<file path="src/rtl/instr_stream_writer_pkg.sv">
// MIPS op codes, opcode/funct values and field packers shared with the control decoder.
// Pure definitions: no logic, no timing.
package instr_stream_writer_pkg;

  typedef enum logic [3:0] {
    OP_ADD = 4'd0,
    OP_SUB = 4'd1,
    OP_XOR = 4'd2,
    OP_JR  = 4'd3,
    OP_ORI = 4'd4,
    OP_LUI = 4'd5,
    OP_LW  = 4'd6,
    OP_SW  = 4'd7,
    OP_BEQ = 4'd8,
    OP_J   = 4'd9,
    OP_JAL = 4'd10
  } op_e;

  typedef enum logic [1:0] {
    ST_IDLE  = 2'd0,
    ST_RUN   = 2'd1,
    ST_DRAIN = 2'd2,
    ST_DONE  = 2'd3
  } state_e;

  localparam logic [5:0] OPC_RTYPE = 6'h00;
  localparam logic [5:0] OPC_J     = 6'h02;
  localparam logic [5:0] OPC_JAL   = 6'h03;
  localparam logic [5:0] OPC_BEQ   = 6'h04;
  localparam logic [5:0] OPC_ORI   = 6'h0d;
  localparam logic [5:0] OPC_LUI   = 6'h0f;
  localparam logic [5:0] OPC_LW    = 6'h23;
  localparam logic [5:0] OPC_SW    = 6'h2b;

  localparam logic [5:0] FN_ADD = 6'h20;
  localparam logic [5:0] FN_SUB = 6'h22;
  localparam logic [5:0] FN_XOR = 6'h26;
  localparam logic [5:0] FN_JR  = 6'h08;

  localparam int unsigned WORD_CNT_W = 11;

  function automatic logic [31:0] enc_r(input logic [4:0] rs, input logic [4:0] rt,
                                        input logic [4:0] rd, input logic [5:0] funct);
    return {OPC_RTYPE, rs, rt, rd, 5'h00, funct};
  endfunction

  function automatic logic [31:0] enc_i(input logic [5:0] opc, input logic [4:0] rs,
                                        input logic [4:0] rt, input logic [15:0] imm16);
    return {opc, rs, rt, imm16};
  endfunction

endpackage

</file>
<file path="src/rtl/instr_stream_writer_if.sv">
// Request stream (in_*) and instruction-memory write port (im_*) bundle.
// master = test controller / memory side, slave = the writer.
interface instr_stream_writer_if;
  logic        in_valid;
  logic        in_ready;
  logic [3:0]  in_op;
  logic [4:0]  in_rs;
  logic [4:0]  in_rt;
  logic [4:0]  in_rd;
  logic [25:0] in_imm;
  logic        im_we;
  logic        im_ready;
  logic [31:0] im_addr;
  logic [31:0] im_wdata;

  modport master (
    output in_valid, in_op, in_rs, in_rt, in_rd, in_imm, im_ready,
    input  in_ready, im_we, im_addr, im_wdata
  );

  modport slave (
    input  in_valid, in_op, in_rs, in_rt, in_rd, in_imm, im_ready,
    output in_ready, im_we, im_addr, im_wdata
  );
endinterface

</file>
<file path="src/rtl/instr_stream_writer_encode.sv">
// Combinational op + fields -> 32-bit MIPS word; ops 11-15 flag illegal with a zero word.
// Zero latency, no backpressure.
module instr_stream_writer_encode
  import instr_stream_writer_pkg::*;
(
  input  logic [3:0]  op,
  input  logic [4:0]  rs,
  input  logic [4:0]  rt,
  input  logic [4:0]  rd,
  input  logic [25:0] imm,
  output logic [31:0] word,
  output logic        illegal
);

  always_comb begin
    word    = '0;
    illegal = 1'b0;
    case (op)
      OP_ADD:  word = enc_r(rs, rt, rd, FN_ADD);
      OP_SUB:  word = enc_r(rs, rt, rd, FN_SUB);
      OP_XOR:  word = enc_r(rs, rt, rd, FN_XOR);
      OP_JR:   word = {OPC_RTYPE, rs, 15'h0000, FN_JR};
      OP_ORI:  word = enc_i(OPC_ORI, rs, rt, imm[15:0]);
      OP_LUI:  word = enc_i(OPC_LUI, 5'h00, rt, imm[15:0]);
      OP_LW:   word = enc_i(OPC_LW, rs, rt, imm[15:0]);
      OP_SW:   word = enc_i(OPC_SW, rs, rt, imm[15:0]);
      OP_BEQ:  word = enc_i(OPC_BEQ, rs, rt, imm[15:0]);
      OP_J:    word = {OPC_J, imm};
      OP_JAL:  word = {OPC_JAL, imm};
      default: illegal = 1'b1;
    endcase
  end

endmodule

</file>
<file path="src/rtl/instr_stream_writer.sv">
// Encodes op requests and writes them sequentially into IM from BASE_ADDR upward.
// One-cycle accept->im_we latency; output register stalls on !im_ready, which drops in_ready.
module instr_stream_writer
  import instr_stream_writer_pkg::*;
#(
  parameter int unsigned DEPTH     = 1024,
  parameter logic [31:0] BASE_ADDR = 32'h0000_3000
) (
  input  logic                  clk,
  input  logic                  reset,
  input  logic                  start,
  input  logic                  finish,
  instr_stream_writer_if.slave  bus,
  output logic [WORD_CNT_W-1:0] word_cnt,
  output logic                  done,
  output logic                  err_illegal
);

  localparam logic [WORD_CNT_W:0] DEPTH_W = (WORD_CNT_W+1)'(DEPTH);

  state_e                state_q, state_d;
  logic                  im_we_q, im_we_d;
  logic [31:0]           wdata_q, wdata_d;
  logic [31:0]           addr_q, addr_d;
  logic [WORD_CNT_W-1:0] word_cnt_q, word_cnt_d;
  logic                  err_q, err_d;

  logic [31:0]           enc_word;
  logic                  enc_illegal;
  logic [WORD_CNT_W:0]   issued, issued_d;
  logic                  in_ready_w;
  logic                  accept;
  logic                  commit;

  instr_stream_writer_encode u_encode (
    .op      (bus.in_op),
    .rs      (bus.in_rs),
    .rt      (bus.in_rt),
    .rd      (bus.in_rd),
    .imm     (bus.in_imm),
    .word    (enc_word),
    .illegal (enc_illegal)
  );

  // issued = committed words plus the one sitting in the output register
  assign issued     = {1'b0, word_cnt_q} + {{WORD_CNT_W{1'b0}}, im_we_q};
  assign commit     = im_we_q & bus.im_ready;
  assign in_ready_w = (state_q == ST_RUN) && (issued < DEPTH_W) && (!im_we_q || bus.im_ready);
  assign accept     = bus.in_valid & in_ready_w;

  always_comb begin
    im_we_d    = im_we_q;
    wdata_d    = wdata_q;
    addr_d     = addr_q;
    word_cnt_d = word_cnt_q;
    err_d      = accept & enc_illegal;

    if (commit && ({1'b0, word_cnt_q} < DEPTH_W)) begin
      word_cnt_d = word_cnt_q + 1'b1;
      addr_d     = addr_q + 32'd4;
    end

    // a legal accept reloads the register even on the commit cycle: no bubble
    if (accept && !enc_illegal) begin
      im_we_d = 1'b1;
      wdata_d = enc_word;
    end else if (commit) begin
      im_we_d = 1'b0;
    end

    issued_d = {1'b0, word_cnt_d} + {{WORD_CNT_W{1'b0}}, im_we_d};
  end

  always_comb begin
    state_d = state_q;
    case (state_q)
      ST_IDLE:  if (start) state_d = ST_RUN;
      ST_RUN:   if (finish || (issued_d == DEPTH_W)) state_d = ST_DRAIN;
      ST_DRAIN: if (!im_we_q) state_d = ST_DONE;
      ST_DONE:  state_d = ST_DONE;
      default:  state_d = ST_IDLE;
    endcase
  end

  always_ff @(posedge clk) begin
    if (reset) begin
      state_q    <= ST_IDLE;
      im_we_q    <= 1'b0;
      wdata_q    <= '0;
      addr_q     <= BASE_ADDR;
      word_cnt_q <= '0;
      err_q      <= 1'b0;
    end else begin
      state_q    <= state_d;
      im_we_q    <= im_we_d;
      wdata_q    <= wdata_d;
      addr_q     <= addr_d;
      word_cnt_q <= word_cnt_d;
      err_q      <= err_d;
    end
  end

  assign bus.in_ready = in_ready_w;
  assign bus.im_we    = im_we_q;
  assign bus.im_wdata = wdata_q;
  assign bus.im_addr  = addr_q;
  assign word_cnt     = word_cnt_q;
  assign done         = (state_q == ST_DONE);
  assign err_illegal  = err_q;

endmodule
</file>
<file path="src/flat_wrapper.sv">
// flat-port wrapper written by rule: the top's interface ports become plain ports
module instr_stream_writer_flat import instr_stream_writer_pkg::*;
#(
  parameter int unsigned DEPTH     = 1024,
  parameter logic [31:0] BASE_ADDR = 32'h0000_3000
)
  (clk, reset, start, finish, word_cnt, done, err_illegal, bus_in_valid, bus_in_op, bus_in_rs, bus_in_rt, bus_in_rd, bus_in_imm, bus_im_ready, bus_in_ready, bus_im_we, bus_im_addr, bus_im_wdata);
  instr_stream_writer_if bus_i ();
  input  logic clk;
  input  logic reset;
  input  logic start;
  input  logic finish;
  output logic [WORD_CNT_W-1:0] word_cnt;
  output logic done;
  output logic err_illegal;
  input wire logic [$bits(bus_i.in_valid)-1:0] bus_in_valid;
  input wire logic [$bits(bus_i.in_op)-1:0] bus_in_op;
  input wire logic [$bits(bus_i.in_rs)-1:0] bus_in_rs;
  input wire logic [$bits(bus_i.in_rt)-1:0] bus_in_rt;
  input wire logic [$bits(bus_i.in_rd)-1:0] bus_in_rd;
  input wire logic [$bits(bus_i.in_imm)-1:0] bus_in_imm;
  input wire logic [$bits(bus_i.im_ready)-1:0] bus_im_ready;
  output wire logic [$bits(bus_i.in_ready)-1:0] bus_in_ready;
  output wire logic [$bits(bus_i.im_we)-1:0] bus_im_we;
  output wire logic [$bits(bus_i.im_addr)-1:0] bus_im_addr;
  output wire logic [$bits(bus_i.im_wdata)-1:0] bus_im_wdata;
  assign bus_i.in_valid = bus_in_valid;
  assign bus_i.in_op = bus_in_op;
  assign bus_i.in_rs = bus_in_rs;
  assign bus_i.in_rt = bus_in_rt;
  assign bus_i.in_rd = bus_in_rd;
  assign bus_i.in_imm = bus_in_imm;
  assign bus_i.im_ready = bus_im_ready;
  assign bus_in_ready = bus_i.in_ready;
  assign bus_im_we = bus_i.im_we;
  assign bus_im_addr = bus_i.im_addr;
  assign bus_im_wdata = bus_i.im_wdata;
  instr_stream_writer #(.DEPTH(DEPTH), .BASE_ADDR(BASE_ADDR)) u_core (.clk(clk), .reset(reset), .start(start), .finish(finish), .bus(bus_i), .word_cnt(word_cnt), .done(done), .err_illegal(err_illegal));
endmodule
</file>
<file path="config.mk">
export PLATFORM = ihp-sg13g2
export DESIGN_NAME = instr_stream_writer_flat
export DESIGN_NICKNAME = d
export VERILOG_FILES = /design/src/rtl/instr_stream_writer_pkg.sv /design/src/rtl/instr_stream_writer_if.sv /design/src/rtl/instr_stream_writer_encode.sv /design/src/rtl/instr_stream_writer.sv /design/src/flat_wrapper.sv
export SDC_FILE = /design/constraint.sdc
export NUM_CORES = 1
export LEC_CHECK = 0
export ABC_AREA = 0
export BUFFER_PORTS_ARGS = -buffer_cell sg13g2_buf_2
export CAP_MARGIN = 25
export CORE_ASPECT_RATIO = 0.7
export CORE_MARGIN = 30
export CORE_UTILIZATION = 40
export CTS_CLUSTER_SIZE = 4
export DETAILED_ROUTE_END_ITERATION = 8
export PLACE_DENSITY = 0.69
export SYNTH_ARGS = -nofsm -noshare
export SYNTH_HDL_FRONTEND = slang
export SYNTH_SLANG_ARGS = --single-unit
</file>
<file path="constraint.sdc">
create_clock -name clk -period 2.7 [get_ports clk]
set_clock_uncertainty 0.05 [all_clocks]
set_input_delay 0 -clock clk [delete_from_list [all_inputs] [get_ports clk]]
set_output_delay 0 -clock clk [all_outputs]
set_load 0.02 [all_outputs]
</file>
# ---- Word level (Yosys, flattened, before mapping)
# Cells that the tools add are included.
dict set report totals {
  elab_cells 52
  reg_bits 79
  input_bits 51
}
dict set report classes {
  addsub 4
  reduce_logical 11
  bitwise_logic 3
  eq_ne 17
  n_mux 9
  order_cmp 2
}
# op n
set ops {}
lappend ops {{32-bit one-hot mux with 11 select lines} 1}
lappend ops {{32-bit by 3-bit adder with 32-bit output (second input constant)} 1}
lappend ops {{11-bit by 1-bit adder with 12-bit output} 2}
lappend ops {{4-bit by 3-bit == test with 1-bit output (second input constant)} 4}
lappend ops {{12-bit by 11-bit == test with 1-bit output (second input constant)} 1}
lappend ops {{4-bit == test (second input constant)} 3}
lappend ops {{12-bit by 11-bit less-than comparator with 1-bit output (second input constant)} 1}
lappend ops {{11-bit by 1-bit adder with 11-bit output (second input constant)} 1}
lappend ops {{11-bit less-than comparator (second input constant)} 1}
lappend ops {{11-bit two-way mux} 1}
lappend ops {{11-bit OR reduction} 1}
lappend ops {{4-bit by 2-bit == test with 1-bit output (second input constant)} 2}
lappend ops {{2-bit one-hot mux with 4 select lines} 1}
lappend ops {{2-bit two-way mux} 3}
lappend ops {{2-bit != test (second input constant)} 3}
lappend ops {{2-bit == test (second input constant)} 2}
lappend ops {{4-bit by 1-bit == test with 1-bit output (second input constant)} 1}
lappend ops {{1-bit logical AND} 4}
lappend ops {{4-bit zero test} 1}
lappend ops {{1-bit bitwise AND} 3}
lappend ops {{1-bit two-way mux} 3}
lappend ops {{3-bit AND reduction} 1}
lappend ops {{2-bit by 1-bit == test with 1-bit output (second input constant)} 1}
lappend ops {{2-bit zero test} 1}
lappend ops {{other kinds (2)} 3}

# ---- Logic depth before layout (Yosys ltp)
# Gate-level depths: netlist of run 1.
dict set report depth {
  ltp_word 12
  ltp_mapped 10
}

# ---- Hierarchy
# From an unflattened synthesis of run 1, not the netlist that was laid out.
dict set report hier_totals {
  hier_cells 517
  hier_area_um2 7963.0
}
# module seq_area_each_um2 instances area_each_um2 cells_each
set modules_own_cells {}
lappend modules_own_cells {instr_stream_writer 3772.1 1 6618.9 378}
lappend modules_own_cells {instr_stream_writer_encode 0.0 1 1344.1 139}

# ---- Least setup slack after synthesis of run 1
# No wires, ideal clock.
dict set report synth_timing {
  kind {register -> register}
  start {reg u_core.addr_q[9] (netlist: u_core.bus.im_addr[9])}
  end {reg u_core.addr_q[25] (netlist: u_core.bus.im_addr[25])}
  arrival_ns 1.232
  path_buffers 2
  t_required_ns 2.524
  setup_slack_ns 1.293
  setup_time_ns 0.126
  stages_incl_launch_ff 9
  period_less_slack_ns 1.407
  cell_sequence {dfrbpq_1 and2_1 nand4_1 nor4_2 buf_8 nand3_1 buf_4 or3_1 a21oi_1}
}
dict set report synth_via {
  elab_chain_len 1
}
# item line_no
set synth_lines {}
lappend synth_lines {{start, declared} instr_stream_writer.sv:24} ;# logic [31:0] addr_q, addr_d;
lappend synth_lines {{start signal, assigned} instr_stream_writer.sv:97} ;# addr_q <= addr_d;
lappend synth_lines {{32-bit by 3-bit adder with 32-bit output} instr_stream_writer.sv:60} ;# addr_d = addr_q + 32'd4;
# No other way between the ends.
# A chain may end at the register's enable or synchronous reset.

# ---- Worst setup path in the final report of run 1
dict set report layout_timing {
  start {reg u_core.word_cnt_q[2] (netlist: u_core.word_cnt[2])}
  end {reg u_core.wdata_q[14] (netlist: u_core.bus.im_wdata[14])}
}
dict set report layout_via {
  elab_chain_len 6
}
# item line_no
set layout_lines {}
lappend layout_lines {{start, declared} instr_stream_writer.sv:25} ;# logic [WORD_CNT_W-1:0] word_cnt_q, word_cnt_d;
lappend layout_lines {{start signal, assigned} instr_stream_writer.sv:98} ;# word_cnt_q <= word_cnt_d;
lappend layout_lines {{11-bit by 1-bit adder with 12-bit output} instr_stream_writer.sv:46} ;# assign issued = {1'b0, word_cnt_q} + {{WORD_CNT_W{1'b0}}, im_we_q};
lappend layout_lines {{12-bit by 11-bit less-than comparator with 1-bit output} instr_stream_writer.sv:48} ;# assign in_ready_w = (state_q == ST_RUN) && (issued < DEPTH_W) && (!im_we_q || bus.im_ready);
lappend layout_lines {{1-bit logical AND (2 in a row)} instr_stream_writer.sv:48}
lappend layout_lines {{1-bit bitwise AND} instr_stream_writer.sv:49} ;# assign accept = bus.in_valid & in_ready_w;
lappend layout_lines {{1-bit logical AND} instr_stream_writer.sv:64} ;# if (accept && !enc_illegal) begin
lappend layout_lines {{end signal, assigned} instr_stream_writer.sv:96} ;# wdata_q <= wdata_d;
lappend layout_lines {{end, declared} instr_stream_writer.sv:23} ;# logic [31:0] wdata_q, wdata_d;
# No other way between the ends.

==> metrics.txt, run 1 <==
outcome=finished with violations; failing checks=fanout limit; Worst R2R Setup Slack=500 ps; Pre-antenna DRT Iters=4; MaxCap Viol Count=0; core outline area=approximately 0.019 mm²; type of origin of the critical path=flop; Post-synth top cells=dfrbpq_1 (76), nor2_1 (60), nand2_1 (40), o21ai_1 (35), nand4_1 (25); Die Ht=~180 µm; Syn Inst Count=about 480; setup TNS=0 ps; H-tree levels=4; critical path peak fanout=8; Synth area leaders=dfrbpq_1 (48%), nor2_1 (5.6%), xor2_1 (4.1%); final worst setup slack=495.2 ps; pwr/cell area=roughly 290 mW/mm²; min cycle time layout=~2200 ps; FF-to-FF path depth=9; largest net degree at the start of global routing=17; DR top layer=Metal5; Hold WC Path Type=in -> reg; worst slack, placed=roughly 930 ps; Slew Limit Fails=0; Tap Count=0; die area=about 0.040 mm²; Comb pwr share=7.5%; Worst path slowest cell=dlygate4sd3_1; routed via count=between 4k and 5k; hold path depth=5; Syn Area/Cell=about 16 µm²; share of cells above drive strength 1=a little over 20%; GR Util All Layers=6.593%; post-synthesis cell type count=35; Worst path max stage delay=between 400 and 500 ps; crit path cell chain=nand4_1 -> or3_1 -> a21o_2 -> nand4_1 -> buf_1 -> buf_1 -> a221oi_1 -> dlygate4sd3_1 -> nor3_1; Psw=510.6 µW; Worst VDD drop=2.564 mV; ys flop type=dfrbpq_1; Clock Tree Root=buf_8; clock slew at reported path FFs=30 ps; Synth Register Bits=76; final HPWL from detailed placement=about 16000 µm; Fmax=453.5 MHz; DRT iter0 DRCs=roughly 210; Worst EP arrival=between 2000 and 2500 ps; nets=790; wire length per cell=26.46 µm; Filler Cells Inserted=1029; CTS sink cnt=between 70 and 80; routability cong.=0.5673; endpoints failing setup=0; global-route wire length before repair=29550 µm; top-count cell post-synth=dfrbpq_1; Synthesis Warnings=1; slew margin rel.=86.52%; number of global-route vias before repair=~4.3k; sw frac=16.68%; Int Pwr=2.550 mW; Seq pwr share=around 51%; CTS Buffer Depth=2; Leakage=576.0 nW; dominant cell type by area after synthesis=dfrbpq_1; routed wire length=19610 µm; Ports=130; path type of the worst setup path=reg -> reg; Via density=5.445; RSZ-0062 raised after global routing=false; Metal2 Wirelength=roughly 10000 µm; hold path startpoint=bus_in_imm[25]; clock share of power=41.5%; design area=approximately 0.011 mm²; actual slew at the worst max-slew pin=around 340 ps; Post-CTS Setup Inserts=0; Initial Util=41.11%; Layout Area Growth over Synthesis=38.85%; TritonCTS buffer count=17; mapped cell area=about 0.0077 mm²; max-fanout violation count=1; # rows=30; Clock Latency Late Sink=290 ps; CTS tree=built; IO buf count=126; Seq/Total Area, Yosys=48.23%; endpoints failing hold=0; worst r2r src=u_core.word_cnt[2]; Post-DP Area=about 0.0092 mm²; Post-route DRC=0; WL Metal4=about 380 µm; worst-case hold path end point=u_core.bus.im_wdata[25]; worst reg2reg path endpoint=u_core.bus.im_wdata[14]; crit end category=flop; Tcrit/Tclk final=between 80% and 90%; n_diodes=0; crit path from=u_core.word_cnt[2]; Die W=226.1 µm; antenna-violating nets left=0; Synth top area share=slightly below 50%; Overflow after GRT=0; Metal3 WL=8903 µm; initial antenna violation count=0; Data required, critical path=2810 ps
## per-stage QoR
stage,utilization (%),instances,total power [mW],hold WS [ps]
2_1_floorplan,-,560,1.696,45.57
3_3_place_gp,48.89,673,1.755,111.6
3_5_place_dp,48.89,673,1.759,118.4
4_1_cts,57.00,740,3.084,1.134
5_1_grt,57.08,741,3.158,26.86
6_report,57.08,741,3.061,28.30
## cell families (layout without fill, tap and decap cells)
kind of cell    Yosys count  in the layout  share of synthesized area, %
flops                    76             76                         48.23
other cells               2             79                        0.1880
mux                       7              7                         1.645
compound gates           67             67                         8.599
xor+xnor                 36             36                         6.769
buf+inv                  62            243                         7.286
simple gates            233            233                         27.29
## routing by layer
layer,GRT usage (%),up-vias
Metal4,0,2
Metal2,16.02,1835
Metal1,-,2129
Metal5,0,-
Metal3,10.91,69
## worst max-delay path by stage
stage                     depth (start not counted)  slack [ps]                 endpoint
final                                             9         500  u_core.bus.im_wdata[14]
after detailed placement                          8         930  u_core.bus.im_wdata[19]
after CTS                                         9         530  u_core.bus.im_wdata[14]
after global placement                            8         990  u_core.bus.im_wdata[15]
after floorplan                                   8        1290   u_core.bus.im_addr[25]
after global routing                              9         390  u_core.bus.im_wdata[14]
## repair_timing
item                                   4_1_cts  5_1_grt
endpoints found under the hold margin       37        1
hold buffers                                46        1
resized for setup                            0        0
## cells in the final DEF (no fill, tap or decap), drive strengths merged, types with 3 or more instances in the layout
cell	instances
nor4	6
tiehi	76
or3	6
tielo	3
nor2b	20
xnor2	14
o21ai	35
and4	5
nand3	17
and3	4
a21oi	17
dlygate4sd3	47
nor3	22
xor2	22
buf	173
and2	10
dfrbpq	76
a22oi	7
nand4	25
a221oi	7
inv	23
nand2b	13
or4	3
mux2	7
nand2	40
nor2	60
## final cells by class
cell class	count	area [µm²]	share of cell area, %
flip-flops and latches	76	3723	34.73
multi-input cells	343	3420	31.91
repair buffers	203	2128	19.85
clock buffers	17	749.3	6.991
tie cells	79	573.4	5.349
inverters	19	103.4	0.9648
clock inverters	4	21.77	0.2031
## power by group through the flow
stage / sequential, mW / clock [mW] / combinational (mW)
finish: 1.56 / 1.27 / 0.228
global route: 1.56 / 1.34 / 0.250
CTS: 1.56 / 1.30 / 0.223
detailed placement: 1.58 / 0 / 0.182
global placement: 1.58 / 0 / 0.180
floorplan: 1.58 / 0 / 0.112
## critical path: cells and delay by family (launching register included)
kind / cells / cell delay, ps
simple gates: 4 / 770
buf+inv: 3 / 760
flops: 1 / 250
compound gates: 2 / 240
## state kept, by name, indices dropped and copies added, names as in the netlist
register,flops
u_core.bus.im_wdata,31
u_core.bus.im_addr,30
u_core.word_cnt,11
u_core.state_q,2
u_core.bus.im_we,1
u_core.err_illegal,1
Note: power is estimated with default switching activity, not from simulation.
==> run 2, diff against run 1 <==
--- a/config.mk
+++ b/config.mk
@@ -5,7 +5,7 @@
 export SDC_FILE = /design/constraint.sdc
 export NUM_CORES = 1
 export LEC_CHECK = 0
-export ABC_AREA = 0
+export ABC_AREA = 1
 export BUFFER_PORTS_ARGS = -buffer_cell sg13g2_buf_2
 export CAP_MARGIN = 25
 export CORE_ASPECT_RATIO = 0.7
@@ -13,7 +13,7 @@
 export CORE_UTILIZATION = 40
 export CTS_CLUSTER_SIZE = 4
 export DETAILED_ROUTE_END_ITERATION = 8
-export PLACE_DENSITY = 0.69
+export PLACE_DENSITY = 0.71
 export SYNTH_ARGS = -nofsm -noshare
 export SYNTH_HDL_FRONTEND = slang
 export SYNTH_SLANG_ARGS = --single-unit
==> constraint.sdc (replaced) <==
create_clock -name clk -period 2.25 [get_ports clk]
set_clock_uncertainty 0.05 [all_clocks]
set_input_delay 0 -clock clk [delete_from_list [all_inputs] [get_ports clk]]
set_output_delay 0 -clock clk [all_outputs]
set_load 0.02 [all_outputs]
==> run 2 against run 1 <==
Net effect:
- first-iteration DRC count fell by 14%
- the flow still finishes with violations (fanout limit)
- sequential share of layout area rose by 1.9 points
- combinational power rose by 20%
- count of clock-buffer cells in the layout rose by 11
- via count fell by 8.3%
- highest routed layer is now Metal4
- critical path type unchanged
- global-route usage rose by 0.12 points
- utilization rose by 6.2 points
==> metrics.txt, run 2 <==
CTS tree=built; Filler Cells Inserted=819 (-20%); CTS Buffer Depth=2 (unchanged); worst slack, placed=-27.96 ps (-957.3 ps); Clock Tree Root=buf_8; Clock Latency Late Sink=290 ps (about the same); global-route wire length before repair=26590 µm (-10%); die area=0.03549 mm² (-11%); Syn Inst Count=406 (-16%); hold path depth=5 (unchanged); Die Ht=166.9 µm (-5.3%); slew margin rel.=89.61% (+3.1 points); Worst R2R Setup Slack=100 ps (-390 ps); routability cong.=0.6031 (+6.3%); final worst setup slack=103.5 ps (-391.6 ps); n_diodes=0 (unchanged); Worst EP arrival=2280 ps (-30 ps); Synth area leaders=dfrbpq_1 (57%), nor2_1 (7.8%), nor3_1 (4.2%); Initial Util=40.54% (-0.57 points); endpoints failing setup=0 (unchanged); initial antenna violation count=0 (unchanged); Data required, critical path=2380 ps (-430 ps); pwr/cell area=367.4 mW/mm² (+29%); max-fanout violation count=1 (unchanged); Pre-antenna DRT Iters=4 (unchanged); MaxCap Viol Count=0 (unchanged); Slew Limit Fails=0 (unchanged); nets=759 (-3.9%); most frequent cells in the layout=buf_2 (128), tiehi (76), dfrbpq_1 (72); FF-to-FF path depth=16 (+7); wire length per cell=24.61 µm (-7.0%); failing checks=fanout limit; TritonCTS buffer count=17 (unchanged); worst-case hold path end point=u_core.bus.im_wdata[27]; DRT iter0 DRCs=178 (-14%); Seq/Total Area, Yosys=57.04% (+8.8 points); Hold WC Path Type=in -> reg; post-synthesis cell type count=28 (-20%); max reg flops=31 (unchanged); share of cells above drive strength 1=23.99% (+3.9 points); largest net degree at the start of global routing=17 (unchanged); hold path startpoint=bus_in_op[0]; routed wire length=17750 µm (-9.5%); CTS sink cnt=76 (unchanged); antenna-violating nets left=0 (unchanged); Post-route DRC=0 (unchanged); endpoints failing hold=0 (unchanged); actual slew at the worst max-slew pin=260.5 ps (-77.50 ps); Layout Area Growth over Synthesis=56.17%; Synth top area share=57.04% (+8.8 points); clock slew at reported path FFs=30 ps (about the same); Fmax=465.9 MHz (+2.7%); path type of the worst setup path=reg -> reg; Syn Area/Cell=16.08 µm² (+0.60%); most common library cell in the layout ignoring fill and taps=buf_2; IO buf count=126 (unchanged); worst r2r src=u_core.bus.im_addr[3]; GR Util All Layers=6.709% (+0.12 points); type of origin of the critical path=flop; Leakage=445.4 nW (-23%); critical path peak fanout=4 (-4); min cycle time layout=2146 ps (-58.35 ps); routed via count=3699 (-8.3%); Synth Register Bits=76 (unchanged); Post-synth top cells=dfrbpq_1 (76), nor2_1 (70), inv_1 (49), nor3_1 (30), a21oi_1 (29); RSZ-0062 raised after global routing=true; Tap Count=0 (unchanged); Synthesis Warnings=1 (unchanged); ys flop type=dfrbpq_1; Worst VDD drop=4.049 mV (+58%); worst reg2reg path endpoint=u_core.bus.im_addr[31]; Overflow after GRT=0 (unchanged); Via density=5.130 (-5.8%); number of global-route vias before repair=3799 (-12%); Die W=212.7 µm (-5.9%); # rows=28 (-6.7%); outcome=finished with violations; final HPWL from detailed placement=13440 µm (-13%); crit end category=flop; top-count cell post-synth=dfrbpq_1; core outline area=0.01610 mm² (-14%); dominant cell type by area after synthesis=dfrbpq_1; Worst Hold Slack=55.61 ps (+27.31 ps); Tcrit/Tclk final=95.40% (+14 points); H-tree levels=4 (unchanged); mapped cell area=0.006528 mm² (-15%); Ports=130 (unchanged)
-- run 2: changes by cell type in the layout (fill, tap and decap cells not counted), moves of 9 or more --
cell | before | now
xor2_1 | 22 | 2
nor2b_1 | 20 | 5
nand2_1 | 40 | 22
inv_1 | 23 | 52
a21oi_1 | 17 | 29
xnor2_1 | 14 | 5
a22oi_1 | 7 | 25
nand3_1 | 17 | 6
buf_1 | 30 | 54
nand4_1 | 25 | 11
nand2b_1 | 12 | 0
o21ai_1 | 35 | 24
-- run 2: logic make-up after synthesis --
group | after synthesis | share of synthesized area, %
AO/OA/AOI/OAI | 80 | 11.94
XOR/XNOR | 7 | 1.557
buffers and inverters | 67 | 6.088
flip-flops | 76 | 57.04
other | 2 | 0.2224
AND/OR/NAND/NOR | 174 | 23.16
-- run 2: worst max path at each step --
stage / start / end / slack (ps) / depth (start not counted)
finish: u_core.bus.im_addr[3] / u_core.bus.im_addr[31] / 100 / 16
global route: u_core.bus.im_we / u_core.bus.im_addr[31] / -160 / 16
CTS: u_core.bus.im_addr[2] / u_core.bus.im_addr[30] / 30 / 16
detailed placement: u_core.bus.im_addr[2] / u_core.bus.im_addr[31] / -30 / 15
global placement: u_core.bus.im_addr[3] / u_core.bus.im_addr[31] / 70 / 15
floorplan: u_core.bus.im_we / u_core.bus.im_addr[31] / -80 / 15
-- run 2: report_power, final --
group,switching (mW),internal [mW],total (mW)
clock,0.458,1.12,1.58
combinational,0.140,0.133,0.273
sequential,0.0156,1.88,1.89
-- run 2: per-layer routing --
layer	routed length [µm]	vias to the layer above	GRT usage (%)	part of all wire [%]
Metal4	383	0	0.02445	2.2
Metal1	-	1964	-	-
Metal3	8044	72	11.01	45
Metal5	0	-	0	0
Metal2	9316	1663	16.31	52
-- run 2: worst max-delay path, stage by stage, from the launching register on --
cell	delay [ps]
dfrbpq_2	200
nand2_2	70
nor2b_2	60
nand3_1	120
nor3_2	100
nand4_1	150
nor3_2	120
nand4_1	180
nor3_2	110
nand4_1	150
nor3_2	110
nand4_1	170
nor3_2	160
buf_1	110
nand4_1	90
nand2_1	70
nor2b_2	30
-- run 2: metrics by stage --
stage / util, % / cell area [µm²] / setup TNS (ps) / total power, mW / instances
after floorplan: - / 7103 / -159.1 / 2.013 / 483
after global placement: 51.75 / 8334 / 0 / 2.101 / 621
after detailed placement: 51.75 / 8334 / -29.13 / 2.106 / 621
after CTS: 62.56 / 10080 / 0 / 3.763 / 709
after global routing: 63.31 / 10200 / -583.0 / 3.855 / 721
final: 63.31 / 10200 / 0 / 3.745 / 721
-- run 2: repair_timing --
| item | in CTS | in global routing |
|---|---|---|
| resized for setup | 1 | 7 |
| endpoints found under the hold margin | 41 | 0 |
| pin swaps | 1 | 6 |
| gates cloned | 0 | 0 |
| setup buffers | 3 | 12 |
| hold buffers | 53 | 0 |
| setup endpoints to repair | 3 | 9 |
-- run 2: area by class of cell --
| cell class | instances | area (µm²) | share of cell area [%] |
|---|---|---|---|
| Timing Repair Buffer | 224 | 2339 | 22.94 |
| Tie cell | 79 | 573.4 | 5.624 |
| Clock inverter | 4 | 21.77 | 0.2136 |
| Multi-Input combinational cell | 261 | 2433 | 23.87 |
| Inverter | 49 | 268.5 | 2.634 |
| Clock buffer | 28 | 829.2 | 8.133 |
| Sequential cell | 76 | 3730 | 36.59 |
==> run 3, diff against run 2 <==
--- a/config.mk
+++ b/config.mk
@@ -10,10 +10,11 @@
 export CAP_MARGIN = 25
 export CORE_ASPECT_RATIO = 0.7
 export CORE_MARGIN = 30
-export CORE_UTILIZATION = 40
+export CORE_UTILIZATION = 48
 export CTS_CLUSTER_SIZE = 4
 export DETAILED_ROUTE_END_ITERATION = 8
-export PLACE_DENSITY = 0.71
+export PLACE_DENSITY = 0.81
+export SLEW_MARGIN = 20
 export SYNTH_ARGS = -nofsm -noshare
 export SYNTH_HDL_FRONTEND = slang
 export SYNTH_SLANG_ARGS = --single-unit
==> run 3 against run 2 <==
Net effect:
- via count increased by 3.4%
- largest power group unchanged
- power increased by 0.24%
- setup slack got worse by 99 ps
- worst hold slack improved by 150 ps
- clock power about the same
- critical endpoint unchanged
- non-clock buffer count decreased by 2
- the run still ends with fanout limit unresolved
- routed wire length increased by 7.0%
- critical path depth decreased by 1
- critical path type unchanged
==> metrics.txt, run 3 (synthesis gave the netlist of run 2 again) <==
outcome=finished with violations; failing checks=fanout limit; Layout Area Growth over Synthesis=55.98%; IO buf count=126 (unchanged); Fmax=445.3 MHz (-4.4%); crit path from=u_core.bus.im_addr[3]; Tcrit/Tclk final=99.81% (+4.4 points); Worst EP arrival=2360 ps (+80 ps); Die Ht=157.6 µm (-5.6%); Psw=625.0 µW (+1.9%); Seq pwr share=50.4% (about the same); WL Metal4=1040 µm (+170%); GR Util All Layers=7.948% (+1.2 points); Clock Latency Late Sink=290 ps (about the same); worst slack, placed=-10.54 ps (+17.42 ps); core outline area=0.01311 mm² (-19%); endpoints failing hold=0 (unchanged); Initial Util=49.80% (+9.3 points); max-fanout violation count=1 (unchanged); routability cong.=0.6057 (+0.43%); DRT iter0 DRCs=237 (+33%); routed wire length=18990 µm (+7.0%); # rows=25 (-11%); type of origin of the critical path=flop; Pre-antenna DRT Iters=4 (unchanged); Via density=5.320 (+3.7%); hold path depth=3 (-2); Tap Count=0 (unchanged); Leakage=266.9 nW (-40%); Ports=130 (unchanged); Die W=199.4 µm (-6.3%); RSZ-0062 raised after global routing=true; Comb pwr share=7.4% (about the same); Metal3 WL=7939 µm (-1.3%); wire length per cell=26.41 µm (+7.3%); CTS sink cnt=76 (unchanged); Overflow after GRT=0 (unchanged); share of cells above drive strength 1=24.06% (+0.067 points); Metal2 Wirelength=10010 µm (+7.4%); Post-route DRC=0 (unchanged); timing endpoint of the critical path=u_core.bus.im_addr[31]; Worst VDD drop=8.471 mV (+110%); most common library cell in the layout ignoring fill and taps=buf_2; Final Power=3.754 mW (+0.24%); Slew Limit Fails=0 (unchanged); n_diodes=0 (unchanged); path type of the worst setup path=reg -> reg; MaxCap Viol Count=0 (unchanged); sw frac=16.65% (+0.27 points); most frequent cells in the layout=buf_2 (126), tiehi (76), dfrbpq_1 (72); nets=757 (-0.26%); actual slew at the worst max-slew pin=288.8 ps (+28.28 ps); slew margin rel.=88.48% (-1.1 points); die area=0.03142 mm² (-11%); antenna-violating nets left=0 (unchanged); clock share of power=42.2% (about the same); Clock Tree Root=buf_8; final worst setup slack=4.248 ps (-99.25 ps); pwr/cell area=368.7 mW/mm² (+0.36%); initial antenna violation count=0 (unchanged); Hold WC Path Type=in -> reg; worst r2r src=u_core.bus.im_addr[3]; FF-to-FF path depth=15 (-1); Data required, critical path=2370 ps (about the same); clock slew at reported path FFs=30 ps (about the same); crit end category=flop; Worst R2R Setup Slack=4 ps (-100 ps); critical path peak fanout=5 (+1); number of global-route vias before repair=3780 (-0.50%); Filler Cells Inserted=538 (-34%); endpoints failing setup=0 (unchanged); routed via count=3825 (+3.4%); Int Pwr=3.129 mW (about the same); min cycle time layout=2246 ps (+99.25 ps); CTS tree=built; CTS Buffer Depth=2 (unchanged); final HPWL from detailed placement=13790 µm (+2.6%); TritonCTS buffer count=17 (unchanged); global-route wire length before repair=27500 µm (+3.4%); H-tree levels=4 (unchanged); worst reg2reg path endpoint=u_core.bus.im_addr[31]; max reg flops=31 (unchanged); largest net degree at the start of global routing=17 (unchanged)
[run 3: cell types whose count changed in the layout (fill, tap and decap cells not counted), sizes merged]
| cell | before | now |
|---|---|---|
| buf | 199 | 198 |
| dlygate4sd3 | 53 | 52 |
[run 3: worst max-delay path: stages, from the launching register on]
cell and delay, ps:
dfrbpq_2 200, nand2_2 70, nor2b_2 70, nand3_1 120
nor3_2 120, nand4_1 180, nor3_2 120, nand4_1 160
nor3_2 110, nand4_1 150, nor3_2 120, nand4_1 170
nor3_2 200, nand3_1 160, nand2b_2 50, nor2b_2 90
[run 3: layer usage]
| layer | GRT usage, % | share of wire [%] |
|---|---|---|
| Metal5 | 0 | 0 |
| Metal2 | 20.57 | 53 |
| Metal4 | 0.3155 | 5.5 |
| Metal3 | 11.96 | 42 |
[run 3: how the worst min path moves through the flow]
stage / endpoint / from
6_report: u_core.bus.im_addr[24] / reset
5_1_grt: u_core.bus.im_addr[24] / reset
4_1_cts: u_core.bus.im_addr[24] / reset
3_5_place_dp: u_core.bus.im_addr[24] / reset
3_3_place_gp: u_core.bus.im_addr[24] / reset
2_1_floorplan: u_core.bus.im_wdata[31] / bus_in_op[1]
[run 3: area by class of cell]
| type | count | area, µm² | area share [%] |
|---|---|---|---|
| multi-input combinational | 261 | 2448 | 24.04 |
| clock buffer | 28 | 829.2 | 8.143 |
| clock inverter | 4 | 21.77 | 0.2138 |
| tie | 79 | 573.4 | 5.631 |
| timing repair buffer | 222 | 2312 | 22.70 |
| sequential | 76 | 3730 | 36.64 |
| inverter | 49 | 268.5 | 2.637 |
[run 3: repair_timing]
| action | CTS | global route |
|---|---|---|
| pin swaps | 4 | 5 |
| endpoints found under the hold margin | 43 | 0 |
| gates resized for setup | 0 | 9 |
| hold buffers | 52 | 0 |
| setup endpoints to repair | 2 | 11 |
| setup buffers | 4 | 17 |
[run 3: metrics by stage]
step,TNS [ps],utilization [%],hold WS [ps],std cells,instance area (µm²)
finish,0,77.67,207.0,719,10180
global route,-472.3,77.67,211.6,719,10180
CTS,0,76.71,189.2,708,10060
detailed placement,-10.54,63.52,132.2,620,8326
global placement,0,63.52,133.6,620,8326
floorplan,-159.1,-,72.58,483,7103
[run 3: power groups by stage]
stage	clock network (mW)	registers, mW	logic (mW)
2_1_floorplan	0	1.92	0.0904
3_3_place_gp	0	1.91	0.192
3_5_place_dp	0	1.91	0.197
4_1_cts	1.60	1.89	0.264
5_1_grt	1.65	1.89	0.299
6_report	1.59	1.89	0.277
